### src/rtl/mack_bus_controller.sv
// 68000 bus controller: region decode into active-low chip selects, boot ROM overlay,
// per-region DTACK generation (internal wait count or external pass-through) and bus timeout.
module mack_bus_controller #(
  parameter int unsigned AW          = 9,
  parameter int unsigned NUM_REGIONS = 3,
  parameter logic [NUM_REGIONS*AW-1:0] REGION_BASE = {9'h000, 9'h078, 9'h070},
  parameter logic [NUM_REGIONS*AW-1:0] REGION_MASK = {9'h1F0, 9'h1F8, 9'h1F8},
  parameter logic [NUM_REGIONS*4-1:0]  REGION_WAIT = {4'd0, 4'd0, 4'd1},
  parameter logic [NUM_REGIONS-1:0]    REGION_EXT  = 3'b010,
  parameter int unsigned BOOT_CYCLES = 8,
  parameter int unsigned TIMEOUT     = 64,
  parameter int unsigned CLKDIV_BITS = 1
) (
  input  logic                   clk_i,
  input  logic                   rst_i,
  input  logic [AW-1:0]          addr_i,
  input  logic                   as_i,
  input  logic                   iack_i,
  input  logic                   dtack_in_i,
  output logic [NUM_REGIONS-1:0] cs_o,
  output logic                   dtack_o,
  output logic                   berr_o,
  output logic                   boot_o,
  output logic                   clk_slow_o
);

  localparam logic [9:0] TimeoutM1 = 10'(TIMEOUT - 1);
  localparam logic [7:0] BootCyc   = 8'(BOOT_CYCLES);

  typedef enum logic [2:0] {StIdle, StWait, StExt, StAck, StFault} state_e;

  state_e                 state_q, state_d;
  logic [3:0]             wcnt_q, wcnt_d;
  logic [9:0]             tcnt_q, tcnt_d;
  logic                   ext_q, ext_d;
  logic                   as_q, as_qq;
  logic [7:0]             boot_cnt_q;
  logic                   boot_q;
  logic [CLKDIV_BITS-1:0] div_q;

  logic [NUM_REGIONS-1:0] hit, sel;
  logic                   win_valid, win_ext, timeout;
  logic [3:0]             win_wait;
  logic [9:0]             tcnt_inc;

  // Decode; the loop runs high to low so the lowest-index hit is the last writer.
  always_comb begin
    hit       = '0;
    sel       = '0;
    win_valid = 1'b0;
    win_wait  = '0;
    win_ext   = 1'b0;
    for (int i = 0; i < NUM_REGIONS; i++) begin
      hit[i] = ((addr_i ^ REGION_BASE[i*AW +: AW]) & REGION_MASK[i*AW +: AW]) == '0;
    end
    if (!boot_q) begin
      sel[0]    = 1'b1;
      win_valid = 1'b1;
      win_wait  = REGION_WAIT[3:0];
      win_ext   = REGION_EXT[0];
    end else begin
      for (int i = NUM_REGIONS - 1; i >= 0; i--) begin
        if (hit[i]) begin
          sel       = '0;
          sel[i]    = 1'b1;
          win_valid = 1'b1;
          win_wait  = REGION_WAIT[i*4 +: 4];
          win_ext   = REGION_EXT[i];
        end
      end
    end
    cs_o = ~(sel & {NUM_REGIONS{~as_i & iack_i & ~rst_i}});
  end

  // AS is registered once; the FSM and the boot counter both work off the sampled copy.
  always_ff @(posedge clk_i or posedge rst_i) begin
    if (rst_i) begin
      as_q       <= 1'b1;
      as_qq      <= 1'b1;
      boot_cnt_q <= '0;
      boot_q     <= 1'b0;
      div_q      <= '0;
    end else begin
      as_q  <= as_i;
      as_qq <= as_q;
      div_q <= div_q + CLKDIV_BITS'(1);
      if (!as_q && as_qq && boot_cnt_q != 8'hFF) begin
        boot_cnt_q <= boot_cnt_q + 8'd1;
      end
      if (as_q && !as_qq && boot_cnt_q >= BootCyc) begin
        boot_q <= 1'b1;
      end
    end
  end

  always_ff @(posedge clk_i or posedge rst_i) begin
    if (rst_i) begin
      state_q <= StIdle;
      wcnt_q  <= '0;
      tcnt_q  <= '0;
      ext_q   <= 1'b0;
    end else begin
      state_q <= state_d;
      wcnt_q  <= wcnt_d;
      tcnt_q  <= tcnt_d;
      ext_q   <= ext_d;
    end
  end

  assign tcnt_inc = (tcnt_q == 10'h3FF) ? tcnt_q : tcnt_q + 10'd1;
  assign timeout  = (tcnt_inc == TimeoutM1);

  always_comb begin
    state_d = state_q;
    wcnt_d  = wcnt_q;
    tcnt_d  = tcnt_q;
    ext_d   = ext_q;
    unique case (state_q)
      StIdle: begin
        if (!as_q) begin
          tcnt_d  = '0;
          wcnt_d  = win_wait;
          ext_d   = win_ext;
          state_d = (!iack_i || !win_valid) ? StExt : StWait;
        end
      end
      StWait: begin
        if (as_q) begin
          state_d = StIdle;
        end else begin
          tcnt_d = tcnt_inc;
          if (ext_q) begin
            state_d = timeout ? StFault : StExt;
          end else if (wcnt_q == '0) begin
            state_d = StAck;
          end else begin
            wcnt_d = wcnt_q - 4'd1;
            if (timeout) state_d = StFault;
          end
        end
      end
      StExt: begin
        if (as_q) begin
          state_d = StIdle;
        end else begin
          tcnt_d = tcnt_inc;
          // Acknowledge takes priority over a timeout landing on the same edge.
          if (!dtack_in_i)  state_d = StAck;
          else if (timeout) state_d = StFault;
        end
      end
      StAck, StFault: begin
        if (as_q) state_d = StIdle;
      end
      default: state_d = StIdle;
    endcase
  end

  assign dtack_o    = (state_q != StAck);
  assign berr_o     = (state_q != StFault);
  assign boot_o     = boot_q;
  assign clk_slow_o = div_q[CLKDIV_BITS-1];

endmodule

### config.mk
export PLATFORM = ihp-sg13g2
export DESIGN_NAME = mack_bus_controller
export DESIGN_NICKNAME = d
export VERILOG_FILES = /design/src/rtl/mack_bus_controller.sv
export SDC_FILE = /design/constraint.sdc
export NUM_CORES = 1
export LEC_CHECK = 0
export ABC_AREA = 1
export BUFFER_PORTS_ARGS = -buffer_cell sg13g2_buf_2
export CAP_MARGIN = 25
export CORE_UTILIZATION = 45
export CTS_CLUSTER_DIAMETER = 120
export DETAILED_ROUTE_END_ITERATION = 16
export PLACE_DENSITY = 0.65
export SYNTH_ARGS = -nofsm -noshare
export SYNTH_HDL_FRONTEND = slang
export SYNTH_SLANG_ARGS = --single-unit
### constraint.sdc
create_clock -name clk_i -period 1.9 [get_ports clk_i]
set_clock_uncertainty 0.1 [all_clocks]
set_input_delay 0 -clock clk_i [delete_from_list [all_inputs] [get_ports clk_i]]
set_output_delay 0 -clock clk_i [all_outputs]
set_load 0.01 [all_outputs]
==> summary.txt <==
Outcome
  – Status: complete, but fails checks
  – Violations in the final reports: hold timing

Route
  – Residual DRC count: 0
  – 1st-pass router iterations: 4
  – Initial DRC count: 32
  – Routed wire length: 4.89 mm
  – DR vias/cell: 5.56
  – Post-route ant nets: 0
  – DR vias: 1478
  – DR WL/cell: 18.4 um

Logic synthesis
  – Post-Syn Area: 3130 um2
  – Synth top area share: 46.9%
  – Post-synthesis cell type count: 27
  – Yosys warns: 1
  – Post-synth net total: 237
  – Flops & latches, synth: 30
  – Sequential share of the synthesized area: 46.9%
  – Top post-synthesis cells by area: dfrbpq_1 47%, o21ai_1 8.4%, nand2_1 8.3%
  – Mapped Avg Cell Area: 14.0 um2
  – Cells after synthesis: 223
  – Synth area leader: dfrbpq_1

Floorplan
  – Core area: 6590 um2
  – Tap cells: 0
  – Die Y: 118 um
  – Die area: 14000 um2
  – Initial core utilization: 47.5%
  – Num ports: 21
  – Rows: 21
  – Die W: 118 um

Clock network
  – CTS Sinks: 30
  – Worst-Skew Late Latency: 0.22 ns
  – Max Root-Sink Buffers: 2
  – CTS tree: done
  – H-tree depth: 3
  – Clk pin slew, worst setup/hold paths: 0.04 ns
  – CTS root buffer: buf_4
  – Post-CTS sizing: 0
  – CTS Buf Count: 9

Final layout
  – Commonest non-fill, non-tap cells in the layout: 38 x inv_1, 36 x nand2_1, 30 x dfrbpq_1
  – P&R area growth vs syn: 13.9%
  – Final nets: 280
  – Most common cell after layout, fill and taps aside: inv_1
  – Final core occ: 54.1%
  – Filler cell count: 380
  – Final Instance Area: 3570 um2
  – Post-route insts no fill: 266
  – Share of cells above drive strength 1: 15.0%
  – Ant. Diodes: 0

Critical path
  – Critical Path Start: tcnt_q[1]$_DFFE_PP0P_
  – Crit path arrival time: 1.65 ns
  – Setup crit end kind: register
  – Worst-path fanout max: 5
  – Crit Path Class: register to register
  – Critical Path Source Type: register
  – Critical path required time: 1.91 ns
  – Reg-to-Reg Start: tcnt_q[1]$_DFFE_PP0P_

GRT
  – Vias in the first global route: 1538
  – Global-route wire length before repair: 8.02 mm
  – Largest net degree at the start of global routing: 9
  – GRT Overall Usage: 5.17%
  – GR Overflow Total: 0
  – Antenna violations before repair: 0

Power and ir drop
  – PwrDens: 509 nW/um2
  – Static Leakage: 203 nW
  – Switching Fraction: 24.3%
  – Int Pwr: 1.38 mW
  – Clock share of power: 17.8%
  – Switching power: 0.441 mW
  – Combinational power share: 21.4%
  – Flop pwr share: 60.8%
  – Max VDD drop: 5.12 mV
  – Total power: 1.82 mW

STA
  – Post-Route Setup TNS: 0 ns
  – Max Slew Vio Count: 0
  – RSZ-0062 raised after global routing: false
  – Worst Hold Slack: -0.00122 ns
  – PnR worst setup slack: 0.261 ns
  – Final min period: 1.64 ns
  – # setup viols final: 0
  – Max-fanout violation count: 0
  – Final period util: 86.2%
  – Slew headroom: 90.0%
  – Hold Vio Cnt, Final: 1
  – Worst-Margin Slew: 0.251 ns
  – Fmax: 610 MHz

Flow run
  – MaxCap Viol Count: 0

Placed design
  – Placed cell areas: 3340 um2
  – DP Cell Count: 248
  – Port Buffer Count: 17
  – Post-DP HPWL: 3.79 mm
  – DP Worst Slack: 0.247 ns
  – Gpl congestion: 0.533

Min path
  – Hold Crit Class: input port to asynchronous set/reset pin
critical path: stages, from the launching register on:
cell      delay, ns
dfrbpq_1       0.23
nand2_2        0.07
nor3_2         0.16
nand3_1        0.21
nor2_1         0.09
nand2_1        0.09
o21ai_1        0.14
nand2_1        0.07
nor2_1         0.06
nand2_1        0.08
a21oi_1        0.08
nand2_1        0.05
nand2_1        0.04
nand2_1        0.04
sequential cells by signal (all words and copies together), names as in the netlist:
signal,flops
as_q,1
as_qq,1
boot_cnt_q,8
boot_o,1
clk_slow_o,1
ext_q,1
state_q,3
tcnt_q,10
wcnt_q,4
layout make-up:
cell class / instances / area (um2) / share of cell area, %
inverters: 39 / 218 / 6.10
repair buffers: 33 / 308 / 8.65
clock buffers: 9 / 131 / 3.66
clock inverters: 2 / 10.9 / 0.305
flip-flops and latches: 30 / 1470 / 41.2
multi-input cells: 153 / 1430 / 40.1
power by group through the flow:
stage          logic [mW]  registers, mW  clock network [mW]
6_report            0.389           1.10               0.324
5_1_grt             0.445           1.12               0.361
4_1_cts             0.391           1.11               0.332
2_1_floorplan       0.308           1.10                   0
3_3_place_gp        0.379           1.11                   0
3_5_place_dp        0.385           1.11                   0
worst paths after layout:
kind	endpoint	slack [ns]	cells after the start
min in group clk_i	state_q[0]$_DFFE_PP0P_	0.04	7
max in group asynchronous	boot_cnt_q[7]$_DFFE_PP0P_	1.25	4
setup / recovery	state_q[1]$_DFFE_PP0P_	0.26	13
setup reg to reg	state_q[1]$_DFFE_PP0P_	0.26	13
hold / removal	boot_cnt_q[3]$_DFFE_PP0P_	-0.001	2
hold reg to reg	clk_slow_o$_DFF_PP0_	0.14	1
synthesized netlist by cell type:
library cell / count
inv_1: 36
nand2_1: 36
dfrbpq_1: 30
o21ai_1: 29
nor2_1: 19
nand3_1: 13
nand4_1: 6
nor2b_1: 6
nor3_1: 6
xnor2_1: 6
a21o_1: 4
nand2b_1: 4
a21oi_1: 3
inv_2: 3
nand2_2: 3
xor2_1: 3
and3_1: 2
nand3b_1: 2
nor2_2: 2
nor3_2: 2
nor4_1: 2
a21oi_2: 1
a22oi_1: 1
buf_4: 1
mux2_1: 1
nand2b_2: 1
nor2b_2: 1
metal layers:
layer   routed length (um)  share of wire [%]  vias to the layer above  GRT usage [%]
Metal1                   -                  -                      828              -
Metal2                2460                 50                      642           11.6
Metal3                2410                 49                        8           9.30
Metal4                  18               0.37                        0              0
Metal5                   0                  0                        -              0
repair_timing:
action,CTS,global route
hold buffers,4,0
endpoints found under the hold margin,4,0
endpoints found under the setup margin,0,1
setup buffers,0,3
logic make-up after synthesis:
logic type | synth area share (%)
mux | 0.579
flops | 46.9
simple gates | 29.2
xor+xnor | 4.17
compound gates | 11.7
buf+inv | 7.42
(Power assumes the default switching activity.)
